===== config.mk =====
export PLATFORM = ihp-sg13g2
export DESIGN_NAME = wb_sched
export DESIGN_NICKNAME = d
export VERILOG_FILES = /design/src/rtl/wb_pkg.sv /design/src/rtl/wb_port_arb.sv /design/src/rtl/wb_sched.sv
export SDC_FILE = /design/constraint.sdc
export NUM_CORES = 1
export LEC_CHECK = 0
export BUFFER_PORTS_ARGS = -buffer_cell sg13g2_buf_2
export CAP_MARGIN = 20
export CORE_ASPECT_RATIO = 0.8
export CORE_MARGIN = 20
export CORE_UTILIZATION = 25
export DETAILED_ROUTE_END_ITERATION = 16
export HOLD_SLACK_MARGIN = 0.15
export SYNTH_ARGS = -nofsm -noshare
export SYNTH_HDL_FRONTEND = slang
export SYNTH_SLANG_ARGS = --single-unit
export TNS_END_PERCENT = 30

===== constraint.sdc =====
create_clock -name clk -period 1.9 [get_ports clk]
set_input_delay 0.095 -clock clk [delete_from_list [all_inputs] [get_ports clk]]
set_output_delay 0.095 -clock clk [all_outputs]
set_load 0.005 [all_outputs]

===== src/rtl/wb_pkg.sv =====
// Shared types for the writeback scheduler: requester names, write-request bundle
// and the hardwired-zero GPR address.
package wb_pkg;

  localparam int WB_XLEN = 32;
  localparam int WB_AW   = 5;

  localparam logic [WB_AW-1:0] GPR_ZERO = 5'd0;

  typedef enum logic [1:0] {
    REQ_LD,
    REQ_ALU,
    REQ_FPU,
    REQ_MOV
  } req_e;

  typedef struct packed {
    logic               valid;
    logic [WB_AW-1:0]   rd;
    logic [WB_XLEN-1:0] data;
  } wb_req_t;

endpackage


===== src/rtl/wb_port_arb.sv =====
// One register-file write port: fixed-priority pick of three requesters
// (req0 > req1 > req2, or req2 first when promoted) and a one-cycle output register.
module wb_port_arb
  import wb_pkg::*;
#(
  parameter bit ZERO_NOP = 1'b0
) (
  input  logic               clk,
  input  logic               rstn,
  input  wb_req_t            req0,
  input  wb_req_t            req1,
  input  wb_req_t            req2,
  input  logic               promote,
  output logic [2:0]         grant,
  output logic               we,
  output logic [WB_AW-1:0]   waddr,
  output logic [WB_XLEN-1:0] wdata,
  output logic               finish
);

  wb_req_t sel;
  logic    xfer;

  // Valid/ready: grant is the ready of each requester and is only raised for a
  // valid request, so any grant bit set means a transfer happens this cycle.
  always_comb begin
    grant = 3'b000;
    if (!rstn) begin
      grant = 3'b000;
    end else if (promote && req2.valid) begin
      grant = 3'b100;
    end else if (req0.valid) begin
      grant = 3'b001;
    end else if (req1.valid) begin
      grant = 3'b010;
    end else if (req2.valid) begin
      grant = 3'b100;
    end
  end

  always_comb begin
    sel = '0;
    unique case (grant)
      3'b001:  sel = req0;
      3'b010:  sel = req1;
      3'b100:  sel = req2;
      default: sel = '0;
    endcase
  end

  assign xfer = |grant;

  always_ff @(posedge clk or negedge rstn) begin
    if (!rstn) begin
      we     <= 1'b0;
      finish <= 1'b0;
      waddr  <= '0;
      wdata  <= '0;
    end else begin
      finish <= xfer;
      // A write to the hardwired-zero register retires without touching the file.
      we     <= xfer && !(ZERO_NOP && sel.rd == GPR_ZERO);
      if (xfer) begin
        waddr <= sel.rd;
        wdata <= sel.data;
      end
    end
  end

endmodule


===== src/rtl/wb_sched.sv =====
// Writeback scheduler owning the GPR and FPR write ports, with MOV anti-starvation.
// Optional issue-side scoreboard is compiled in with WB_SCOREBOARD_EN.
module wb_sched
  import wb_pkg::*;
#(
  parameter int XLEN         = 32,
  parameter int NREG         = 32,
  parameter int STARVE_LIMIT = 3
) (
  input  logic            clk,
  input  logic            rstn,
  input  logic            alu_valid,
  output logic            alu_ready,
  input  logic [4:0]      alu_rd,
  input  logic [XLEN-1:0] alu_data,
  input  logic            fpu_valid,
  output logic            fpu_ready,
  input  logic [4:0]      fpu_rd,
  input  logic [XLEN-1:0] fpu_data,
  input  logic            mov_valid,
  output logic            mov_ready,
  input  logic [4:0]      mov_rd,
  input  logic [XLEN-1:0] mov_data,
  input  logic            ld_valid,
  output logic            ld_ready,
  input  logic            ld_fp,
  input  logic [4:0]      ld_rd,
  input  logic [XLEN-1:0] ld_data,
  output logic            gpr_we,
  output logic [4:0]      gpr_waddr,
  output logic [XLEN-1:0] gpr_wdata,
  output logic            fpr_we,
  output logic [4:0]      fpr_waddr,
  output logic [XLEN-1:0] fpr_wdata,
  output logic            gpr_finish,
  output logic            fpr_finish,
  input  logic            iss_valid,
  input  logic            iss_fp,
  input  logic [4:0]      iss_rd,
  output logic            iss_ready,
  output logic [NREG-1:0] gpr_busy,
  output logic [NREG-1:0] fpr_busy
);

  localparam logic [1:0] STARVE_LIM = 2'(STARVE_LIMIT);

  wb_req_t    ld_gpr_req, alu_req, ld_fpr_req, fpu_req, mov_req;
  logic [2:0] gpr_grant, fpr_grant;
  logic [1:0] starve_cnt;
  logic       promote;
  logic       unused_gpr_grant;

  always_comb begin
    ld_gpr_req = '{valid: ld_valid && !ld_fp, rd: ld_rd, data: ld_data};
    alu_req    = '{valid: alu_valid,          rd: alu_rd, data: alu_data};
    ld_fpr_req = '{valid: ld_valid && ld_fp,  rd: ld_rd, data: ld_data};
    fpu_req    = '{valid: fpu_valid,          rd: fpu_rd, data: fpu_data};
    mov_req    = '{valid: mov_valid,          rd: mov_rd, data: mov_data};
  end

  // Consecutive-denial counter for MOV; saturates so it cannot wrap back to zero.
  always_ff @(posedge clk or negedge rstn) begin
    if (!rstn) begin
      starve_cnt <= 2'd0;
    end else if (!mov_valid || mov_ready) begin
      starve_cnt <= 2'd0;
    end else if (starve_cnt != 2'd3) begin
      starve_cnt <= starve_cnt + 2'd1;
    end
  end

  assign promote = (starve_cnt >= STARVE_LIM);

  wb_port_arb #(.ZERO_NOP(1'b1)) u_gpr_arb (
    .clk     (clk),
    .rstn    (rstn),
    .req0    (ld_gpr_req),
    .req1    (alu_req),
    .req2    ('0),
    .promote (1'b0),
    .grant   (gpr_grant),
    .we      (gpr_we),
    .waddr   (gpr_waddr),
    .wdata   (gpr_wdata),
    .finish  (gpr_finish)
  );

  wb_port_arb #(.ZERO_NOP(1'b0)) u_fpr_arb (
    .clk     (clk),
    .rstn    (rstn),
    .req0    (ld_fpr_req),
    .req1    (fpu_req),
    .req2    (mov_req),
    .promote (promote),
    .grant   (fpr_grant),
    .we      (fpr_we),
    .waddr   (fpr_waddr),
    .wdata   (fpr_wdata),
    .finish  (fpr_finish)
  );

  assign alu_ready        = gpr_grant[1];
  assign ld_ready         = gpr_grant[0] | fpr_grant[0];
  assign fpu_ready        = fpr_grant[1];
  assign mov_ready        = fpr_grant[2];
  assign unused_gpr_grant = gpr_grant[2];

`ifdef WB_SCOREBOARD_EN
  logic [NREG-1:0] gpr_set, gpr_clr, fpr_set, fpr_clr;

  always_comb begin
    iss_ready = iss_fp ? !fpr_busy[iss_rd]
                       : (iss_rd == GPR_ZERO) || !gpr_busy[iss_rd];
  end

  // The retiring write clears its bit; an issue landing on the same edge wins.
  always_comb begin
    gpr_set = '0;
    fpr_set = '0;
    gpr_clr = '0;
    fpr_clr = '0;
    if (iss_valid && iss_ready) begin
      if (iss_fp)                    fpr_set[iss_rd] = 1'b1;
      else if (iss_rd != GPR_ZERO)   gpr_set[iss_rd] = 1'b1;
    end
    if (gpr_finish) gpr_clr[gpr_waddr] = 1'b1;
    if (fpr_finish) fpr_clr[fpr_waddr] = 1'b1;
  end

  always_ff @(posedge clk or negedge rstn) begin
    if (!rstn) begin
      gpr_busy <= '0;
      fpr_busy <= '0;
    end else begin
      gpr_busy <= (gpr_busy & ~gpr_clr) | gpr_set;
      fpr_busy <= (fpr_busy & ~fpr_clr) | fpr_set;
    end
  end
`else
  logic unused_iss;

  assign unused_iss = ^{iss_valid, iss_fp, iss_rd};
  assign iss_ready  = 1'b1;
  assign gpr_busy   = '0;
  assign fpr_busy   = '0;
`endif

endmodule


==> out/results.ini, run 1 <==
[run_status]
run_status = finished, violations left
failed_checks = max-fanout violations

[drt]
firstDrtPassIters = 5
drt-vias-per-instance = 5.36
num_vias = 5283
drtAntennaViolNets = 0
route.detailed.drc = 0
wl_per_cell_um = 31.6
wl_um = 31100
drt_iter0_markers = 292

[setup_path]
arrival_ps = 1710
rr_startpoint = starve_cnt[0]
reg2reg_depth = 7
criticalPathCategory = primary input to register
r2r_end = u_fpr_arb.wdata[7]
cp-end-kind = register
start_kind = primary input
reg2reg_slack_ps = 400
cp.required_ps = 2080
crit_fanout = 8

[grt]
overflow = 0
grt_max_degree = 17
grt_pass1_wl_um = 43300
antenna_found_initial = 0
gr-usage-all-layers_pct = 8.28
grt_pass1_vias = 5521

[cts]
cts_setup_buffers = 0
clockRootBuffer = buf_8
numCtsBuffers = 17
cts_resized = 0
clk_latency_ps = 300
cts_max_level = 4
cts_buffer_depth = 2
tritoncts = done
cts.hold.buffers_added = 150
clk_pin_slew_ps = 30
clock_sinks = 79

[floorplan]
num_rows = 41
dieWidth_um = 239
core_region_area_um2 = 30800
die_area_um2 = 47700
initial_core_util_pct = 25.8
pin_count = 309
nWellTaps = 0
die_h_um = 199

[synth]
synthMostInstantiatedCell = nand2_1
synth_top_cell_area_share_pct = 48.8
synthTopCellsByArea = dfrbpq_1, nand2_1, a22oi_1, o21ai_1, buf_1
avgSynthCellArea_um2 = 14.3
synth_top_area_cell = dfrbpq_1
synth_top_cells_by_count = nand2_1, buf_1, dfrbpq_1, o21ai_1, a22oi_1
synthesis.instances = 556
synth_seq_area_share_pct = 48.8
syn-cell-area_um2 = 7940
ys_warn_count = 1
ys_ff_latch = 79
synth_flop_cell = dfrbpq_1
synth_cell_types = 20

[sta]
setup_tns_ps = 0
tightestPinTransition_ps = 363
fmax_mhz = 652
max-slew-margin-rel_pct = 85.5
final.min_clock_period_ps = 1530
rsz0062_at_grt = false
setup_viol = 0
fin_crit_sh_pct = 80.8
clock_skew_ps = 2.64
slew_viol_final = 0
drv_fanout = 1
hold_viol = 0

[worst_hold_path]
min_from = alu_valid
hold_path_depth = 4
holdPathEnd = u_gpr_arb.waddr[2]
hold_class = primary input to register

[power_and_ir_drop]
power.leakage_uw = 1.20
power_density_nw_per_um2 = 406
ir_drop_uv = 4050
p_total_uw = 5430

[placed_design]
place.gp.congestion = 0.625
dp.cells = 817
place.detailed.hpwl_um = 23600
io_buffers = 236

[layout]
syn_to_final_growth_pct = 68.3
drive_above_1_share_pct = 26.7
layout.cells.non_filler = 985
diodes = 0
fillers = 1881
final_nets = 1148

[flow_run]
cap_violations = 0

-- worst max-delay path by stage --
| stage | from | endpoint | slack (ps) | depth (start not counted) |
|---|---|---|---|---|
| finish | mov_valid | u_fpr_arb.wdata[7] | 370 | 9 |
| global route | mov_valid | u_fpr_arb.wdata[10] | 250 | 9 |
| CTS | mov_valid | u_fpr_arb.wdata[12] | 380 | 9 |
| detailed placement | ld_fp | u_fpr_arb.wdata[23] | 520 | 8 |
| global placement | ld_fp | u_fpr_arb.wdata[23] | 540 | 8 |
| floorplan | starve_cnt[0] | u_fpr_arb.wdata[23] | 1060 | 7 |
-- cell usage in the layout, fill, tap and decap left out --
cell type	instances
tiehi	1
dfrbpq_1	79
a21o_1	2
o21ai_1	78
nor2b_1	2
buf_2	241
nor2_1	2
a21oi_2	1
nand3_1	38
buf_8	2
a22oi_1	74
nor2b_2	1
buf_1	63
and2_1	5
tielo	64
buf_16	16
buf_4	2
inv_1	42
a21oi_1	3
or4_1	2
nand2_1	117
dlygate4sd3_1	150
-- layer usage --
layer / track usage [%] / wire (um) / up-vias
Metal5: 0 / 0 / -
Metal2: 19.3 / 15800 / 2424
Metal1: - / - / 2676
Metal3: 14.4 / 14500 / 183
Metal4: 0.00927 / 821 / 0
-- worst max-delay path, cell delays in order --
cell           delay [ps]
dlygate4sd3_1         370
buf_2                 100
nand3_1                40
and2_1                180
buf_1                 250
buf_1                 180
a22oi_1                80
nand2_1                50
dlygate4sd3_1         360
-- where the power goes --
group / total [uW] / switching [uW] / internal [uW]
Clock: 1820 / 554 / 1260
Sequential: 2610 / 80.3 / 2530
Combinational: 1000 / 432 / 570
-- state kept, by name, summed over array words and instances, names as in the netlist --
register and cells:
u_fpr_arb.wdata 32, u_gpr_arb.finish 1, u_fpr_arb.waddr 5, u_fpr_arb.we 1, starve_cnt 2, u_gpr_arb.we 1, u_gpr_arb.wdata 32, u_gpr_arb.waddr 5
-- through the flow --
stage | hold WS, ps | worst slack [ps] | util [%] | area [um2]
floorplan | 182 | 1060 | - | 8390
global placement | 260 | 543 | 33.0 | 10200
detailed placement | 262 | 519 | 33.0 | 10200
CTS | 190 | 379 | 43.4 | 13400
global route | 199 | 248 | 43.4 | 13400
finish | 191 | 365 | 43.4 | 13400
-- layout make-up --
class                   count  area, um2  area share, %
tie cells                  65        472           3.53
flip-flops and latches     79       3870           29.0
multi-input cells         325       2890           21.7
repair buffers            457       5150           38.5
clock buffers              17        749           5.61
clock inverters             1       5.44         0.0407
inverters                  41        223           1.67
-- logic make-up (layout without fill, tap and decap cells) --
| group | count (synthesis) | in the layout | share of synthesized area, % |
|---|---|---|---|
| AO/OA/AOI/OAI | 158 | 158 | 19.9 |
| buffers and inverters | 150 | 516 | 14.6 |
| flip-flops | 79 | 79 | 48.8 |
| other | 2 | 65 | 0.183 |
| AND/OR/NAND/NOR | 167 | 167 | 16.6 |
Power figures use the tool's default switching activity.
==> run 2, diff against run 1 <==
- clock period: 1.9 -> 1.6 ns (I/O delays scaled with it)
==> run 2 against run 1 <==
Net effect: the flow still finishes with violations (max-fanout violations); critical path depth stayed put; clock skew increased by 1.5 ps; sequential share of layout area decreased by 0.24 points; cell area rose by 0.83%; power increased by 19%; non-clock buffer count rose by 10; worst hold slack got worse by 25 ps; flip-flop and latch count unchanged; via count about the same.
==> out/results.ini, run 2 (same netlist as run 1, synthesis figures left out) <==
[run_status]
run_status = finished, violations left
failed_checks = max-fanout violations

[layout]
final_nets = 1158  ; +0.87%
diodes = 0  ; unchanged
final_area_um2 = 13500  ; +0.83%
final_cell_mix = buf_2, dlygate4sd3_1, nand2_1
drive_above_1_share_pct = 26.8  ; +0.13 points
final_common_cell = buf_2
fin_util_pct = 43.7  ; +0.36 points
syn_to_final_growth_pct = 69.7
fillers = 1889  ; +0.43%
top_regs = u_fpr_arb.wdata x32, u_gpr_arb.wdata x32

[cts]
numCtsBuffers = 17  ; unchanged
clock_sinks = 79  ; unchanged
clk_latency_ps = 300  ; about the same
clockRootBuffer = buf_8
cts_max_level = 4  ; unchanged
tritoncts = done
clk_pin_slew_ps = 30  ; about the same
cts_buffer_depth = 2  ; unchanged

[sta]
fin_crit_sh_pct = 94.6
fin_ws_ps = 86.1  ; -279 ps
final.min_clock_period_ps = 1510
tightestPinTransition_ps = 252  ; -111 ps
hold_viol = 0  ; unchanged
clock_skew_ps = 4.18  ; +1.54 ps
setup_viol = 0  ; unchanged
max-slew-margin-rel_pct = 90.0  ; +4.4 points
rsz0062_at_grt = false
fmax_mhz = 661
hold_ws_ps = 166  ; -25.1 ps
setup_tns_ps = 0  ; unchanged
slew_viol_final = 0  ; unchanged
drv_fanout = 1  ; unchanged

[grt]
grt_pass1_vias = 5528  ; +0.13%
gr-usage-all-layers_pct = 8.41  ; +0.13 points
overflow = 0  ; unchanged
grt_max_degree = 17  ; unchanged
antenna_found_initial = 0  ; unchanged
grt_pass1_wl_um = 44300  ; +2.3%

[placed_design]
dpl_cell_area_um2 = 10200  ; +0.16%
place.detailed.hpwl_um = 23700  ; +0.41%
dp_slack_ps = 392  ; -127 ps
io_buffers = 236  ; unchanged
place.gp.congestion = 0.624  ; about the same

[flow_run]
cap_violations = 0  ; unchanged

[drt]
drtAntennaViolNets = 0  ; unchanged
drt-vias-per-instance = 5.31  ; -1.0%
wl_per_cell_um = 31.4  ; -0.50%
firstDrtPassIters = 4  ; -1
drt_iter0_markers = 258  ; -12%
num_vias = 5281  ; -0.038%
wl_um = 31300  ; +0.51%
route.detailed.drc = 0  ; unchanged

[setup_path]
start_kind = primary input
cp-end-kind = register
arrival_ps = 1690  ; -20 ps
cp.required_ps = 1780  ; -300 ps
crit_fanout = 8  ; unchanged
criticalPathCategory = primary input to register

[power_and_ir_drop]
seq_power_share_pct = 47.9  ; -0.2 points
power_frac_comb_pct = 18.5  ; about the same
power.leakage_uw = 1.19  ; -0.75%
p_switching_uw = 1280  ; +20%
p_int_uw = 5180  ; +19%
pwr-share-clk_pct = 33.5  ; about the same
swShare_pct = 19.8  ; +0.12 points
power_density_nw_per_um2 = 480  ; +18%
ir_drop_uv = 7920  ; +96%

[worst_hold_path]
hold_class = primary input to async pin

[floorplan]
initial_core_util_pct = 25.8  ; unchanged
core_region_area_um2 = 30800  ; unchanged
nWellTaps = 0  ; unchanged
pin_count = 309  ; unchanged
dieWidth_um = 239  ; unchanged
num_rows = 41  ; unchanged
die_h_um = 199  ; unchanged
die_area_um2 = 47700  ; unchanged

run 2: what timing repair did:
action / 4_1_cts / 5_1_grt
setup buffers: 0 / 3
endpoints found under the setup margin: 0 / 19
gates resized for setup: 0 / 4
hold buffers: 153 / 0
endpoints found under the hold margin: 83 / 0
run 2: final cells by class:
cell class	instances	area, um2	area share, %
Clock inverter	1	5.44	0.0404
Clock buffer	17	749	5.56
Inverter	41	223	1.66
Sequential cell	79	3870	28.7
Multi-Input combinational cell	325	2900	21.5
Tie cell	65	472	3.50
Timing Repair Buffer	467	5250	39.0
run 2: worst paths after layout:
path                                     startpoint             endpoint  slack (ps)  depth (start not counted)
worst max-delay path                           rstn   u_fpr_arb.wdata[8]          90                          9
worst min-delay path                           rstn  u_fpr_arb.wdata[30]         170                          2
worst max register to register        starve_cnt[0]   u_fpr_arb.wdata[8]         130                          7
worst min register to register  u_gpr_arb.wdata[27]  u_gpr_arb.wdata[27]         290                          2
max in group asynchronous                      rstn   u_fpr_arb.waddr[4]         720                          4
min in group clk                           ld_rd[2]         u_gpr_arb.we         170                          4
run 2: per-layer routing:
metal,share of wire [%],global-route usage (%),up-vias,wire [um]
Metal3,46,14.2,120,14400
Metal1,-,-,2692,-
Metal4,1.7,0.0371,2,546
Metal5,0.022,0,-,7
Metal2,52,20.1,2467,16300
run 2: power groups by stage:
stage | Clock [uW] | Combinational, uW | Sequential (uW)
5_1_grt | 2290 | 1300 | 3120
4_1_cts | 2190 | 1160 | 3090
3_5_place_dp | 0 | 830 | 3110
2_1_floorplan | 0 | 342 | 3110
6_report | 2170 | 1200 | 3100
3_3_place_gp | 0 | 823 | 3110
run 2: through the flow:
stage                     total power (uW)  cells
after global routing                  6700    995
after global placement                3930    821
after CTS                             6440    992
final                                 6460    995
after floorplan                       3450    619
after detailed placement              3940    821
run 2: worst max-delay path, stage by stage:
cell	delay [ps]
buf_2	90
dlygate4sd3_1	420
buf_1	140
o21ai_1	80
buf_2	140
buf_2	150
a22oi_1	110
nand2_1	80
dlygate4sd3_1	390
==> run 3, diff against run 2 <==
- CORE_MARGIN: 20 -> 22
- SETUP_SLACK_MARGIN: default -> 0.02
- clock period: 1.6 -> 1.7 ns (I/O delays scaled with it)
==> run 3 against run 2 <==
Net effect: the run still ends with max-fanout violations unresolved; sequential share of layout area is 0.18 points lower; first-iteration DRC count is 38% higher; worst hold slack better by 4.5 ps; combinational power is 5% lower; register-to-register slack better by 60 ps; critical path depth is 1 lower; count of clock-buffer cells in the layout stayed put; clock skew hardly changed; routed wire length is 2.1% higher; non-clock buffer count is 5 higher; global-route usage is 0.10 points lower; critical path type unchanged; critical endpoint is now u_fpr_arb.wdata[18]; largest power group unchanged.
==> out/results.ini, run 3 (same netlist as run 1, synthesis figures left out) <==
[run_status]
run_status = finished, violations left
failed_checks = max-fanout violations

[sta]
setup_tns_ps = 0  ; unchanged
drv_fanout = 1  ; unchanged
max-slew-margin-rel_pct = 89.9  ; about the same
rsz0062_at_grt = false
fmax_mhz = 640
hold_viol = 0  ; unchanged
clock_skew_ps = 4.13  ; -0.0545 ps
setup_viol = 0  ; unchanged
slew_viol_final = 0  ; unchanged
fin_crit_sh_pct = 92.0
tightestPinTransition_ps = 253  ; +0.743 ps
hold_ws_ps = 170  ; +4.48 ps
final.min_clock_period_ps = 1560

[setup_path]
crit_start = mov_valid
crit_chain = dlygate4sd3_1, buf_2, o21ai_1, buf_1, buf_1, a22oi_1, nand2_1, dlygate4sd3_1
rr_startpoint = starve_cnt[0]
criticalPathCategory = primary input to register
cp.required_ps = 1880  ; +100 ps
cp-end-kind = register
slowest_stage = dlygate4sd3_1
crit_fanout = 8  ; unchanged
start_kind = primary input
path_buf_inv = 5  ; -1
arrival_ps = 1740  ; +50 ps
critPathMaxStageDelay_ps = 380  ; -40 ps
crit_family = buffers and inverters

[floorplan]
initial_core_util_pct = 25.8  ; unchanged
pin_count = 309  ; unchanged
die_area_um2 = 49500  ; +3.7%
num_rows = 41  ; unchanged
nWellTaps = 0  ; unchanged
core_region_area_um2 = 30800  ; unchanged
dieWidth_um = 243  ; +1.7%
die_h_um = 203  ; +2.0%

[layout]
drive_above_1_share_pct = 26.5  ; -0.33 points
fillers = 1859  ; -1.6%
diodes = 0  ; unchanged
final_common_cell = buf_2
syn_to_final_growth_pct = 70.8
final_nets = 1163  ; +0.43%
final_cell_mix = buf_2, dlygate4sd3_1, nand2_1
top_regs = u_fpr_arb.wdata x32, u_gpr_arb.wdata x32
final_area_um2 = 13600  ; +0.63%

[grt]
grt_pass1_vias = 5604  ; +1.4%
antenna_found_initial = 0  ; unchanged
gr-usage-all-layers_pct = 8.31  ; -0.10 points
grt_pass1_wl_um = 44900  ; +1.6%
overflow = 0  ; unchanged
grt_max_degree = 17  ; unchanged

[power_and_ir_drop]
power.leakage_uw = 1.20  ; +0.11%
p_switching_uw = 1210  ; -5.0%
ir_drop_uv = 23100  ; +190%
power_density_nw_per_um2 = 450  ; -6.2%
pwr-share-clk_pct = 33.5  ; about the same
swShare_pct = 19.9  ; +0.13 points
power_frac_comb_pct = 18.7  ; +0.2 points
seq_power_share_pct = 47.8  ; about the same
p_int_uw = 4890  ; -5.8%

[placed_design]
dpl_cell_area_um2 = 10300  ; +0.79%
place.detailed.hpwl_um = 24700  ; +4.2%
io_buffers = 236  ; unchanged
place.gp.congestion = 0.618  ; -0.98%

[drt]
dr_wl_metal4_um = 820  ; +50%
drtAntennaViolNets = 0  ; unchanged
wl_per_cell_um = 31.9  ; +1.6%
drt_iter0_markers = 357  ; +38%
drt-metal2-wl_um = 16500  ; +1.6%
num_vias = 5284  ; +0.057%
drt-vias-per-instance = 5.28  ; -0.44%
wl_um = 31900  ; +2.1%
route.detailed.drc = 0  ; unchanged
firstDrtPassIters = 4  ; unchanged
metal3_length_um = 14600  ; +1.0%

[cts]
clk_pin_slew_ps = 30  ; about the same
clockRootBuffer = buf_8
clock_sinks = 79  ; unchanged
tritoncts = done
cts_setup_buffers = 0  ; unchanged
cts_buffer_depth = 2  ; unchanged
clk_latency_ps = 300  ; about the same
numCtsBuffers = 17  ; unchanged
cts_max_level = 4  ; unchanged

[worst_hold_path]
hold_class = primary input to register
min_from = ld_rd[2]

[flow_run]
cap_violations = 0  ; unchanged

==> run 3: power by group through the flow <==
| stage | registers [uW] | logic [uW] | clock network, uW |
|---|---|---|---|
| 6_report | 2920 | 1140 | 2040 |
| 5_1_grt | 2940 | 1240 | 2150 |
| 4_1_cts | 2910 | 1110 | 2080 |
| 3_5_place_dp | 2930 | 798 | 0 |
| 3_3_place_gp | 2920 | 792 | 0 |
| 2_1_floorplan | 2920 | 322 | 0 |
==> run 3: cell type report <==
type,instances,area [um2],area share [%]
clock buffer,17,749,5.53
clock inverter,1,5.44,0.0402
inverter,41,223,1.65
multi-input combinational,325,2900,21.4
sequential,79,3870,28.6
tie,65,472,3.48
timing repair buffer,472,5340,39.4
==> run 3: metrics by stage <==
stage / cells / utilization (%) / setup slack [ps] / power [uW]
3_3_place_gp: 826 / 33.3 / 433 / 3720
6_report: 1000 / 44.0 / 136 / 6100
4_1_cts: 1000 / 44.0 / 121 / 6100
3_5_place_dp: 826 / 33.3 / 395 / 3730
2_1_floorplan: 619 / - / 863 / 3250
5_1_grt: 1000 / 44.0 / 60.0 / 6320
==> run 3: per-layer routing <==
| layer | track usage, % | part of all wire [%] | up-vias |
|---|---|---|---|
| Metal4 | 0.0963 | 2.6 | 0 |
| Metal1 | - | - | 2707 |
| Metal3 | 13.8 | 46 | 161 |
| Metal5 | 0 | 0 | - |
| Metal2 | 19.9 | 52 | 2416 |
==> run 3: tightest hold or removal path, stage by stage <==
cell     delay, ps
buf_2           70
or4_1           90
a22oi_1        100
nand2_1         50
==> run 3: path summary, 6_finish.rpt <==
| path | endpoint | slack, ps | depth (start not counted) |
|---|---|---|---|
| worst max-delay path | u_fpr_arb.wdata[18] | 140 | 8 |
| worst min-delay path | u_gpr_arb.we | 170 | 4 |
| worst max register to register | u_fpr_arb.wdata[18] | 190 | 7 |
| worst min register to register | u_gpr_arb.wdata[30] | 290 | 2 |
| max in group asynchronous | u_gpr_arb.wdata[10] | 840 | 5 |
| min in group asynchronous | u_gpr_arb.we | 180 | 2 |
==> run 3: repair_timing <==
| action | CTS | global route |
|---|---|---|
| hold endpoints to repair | 80 | 0 |
| resized for setup | 0 | 1 |
| hold buffers | 156 | 0 |
| setup endpoints to repair | 0 | 3 |
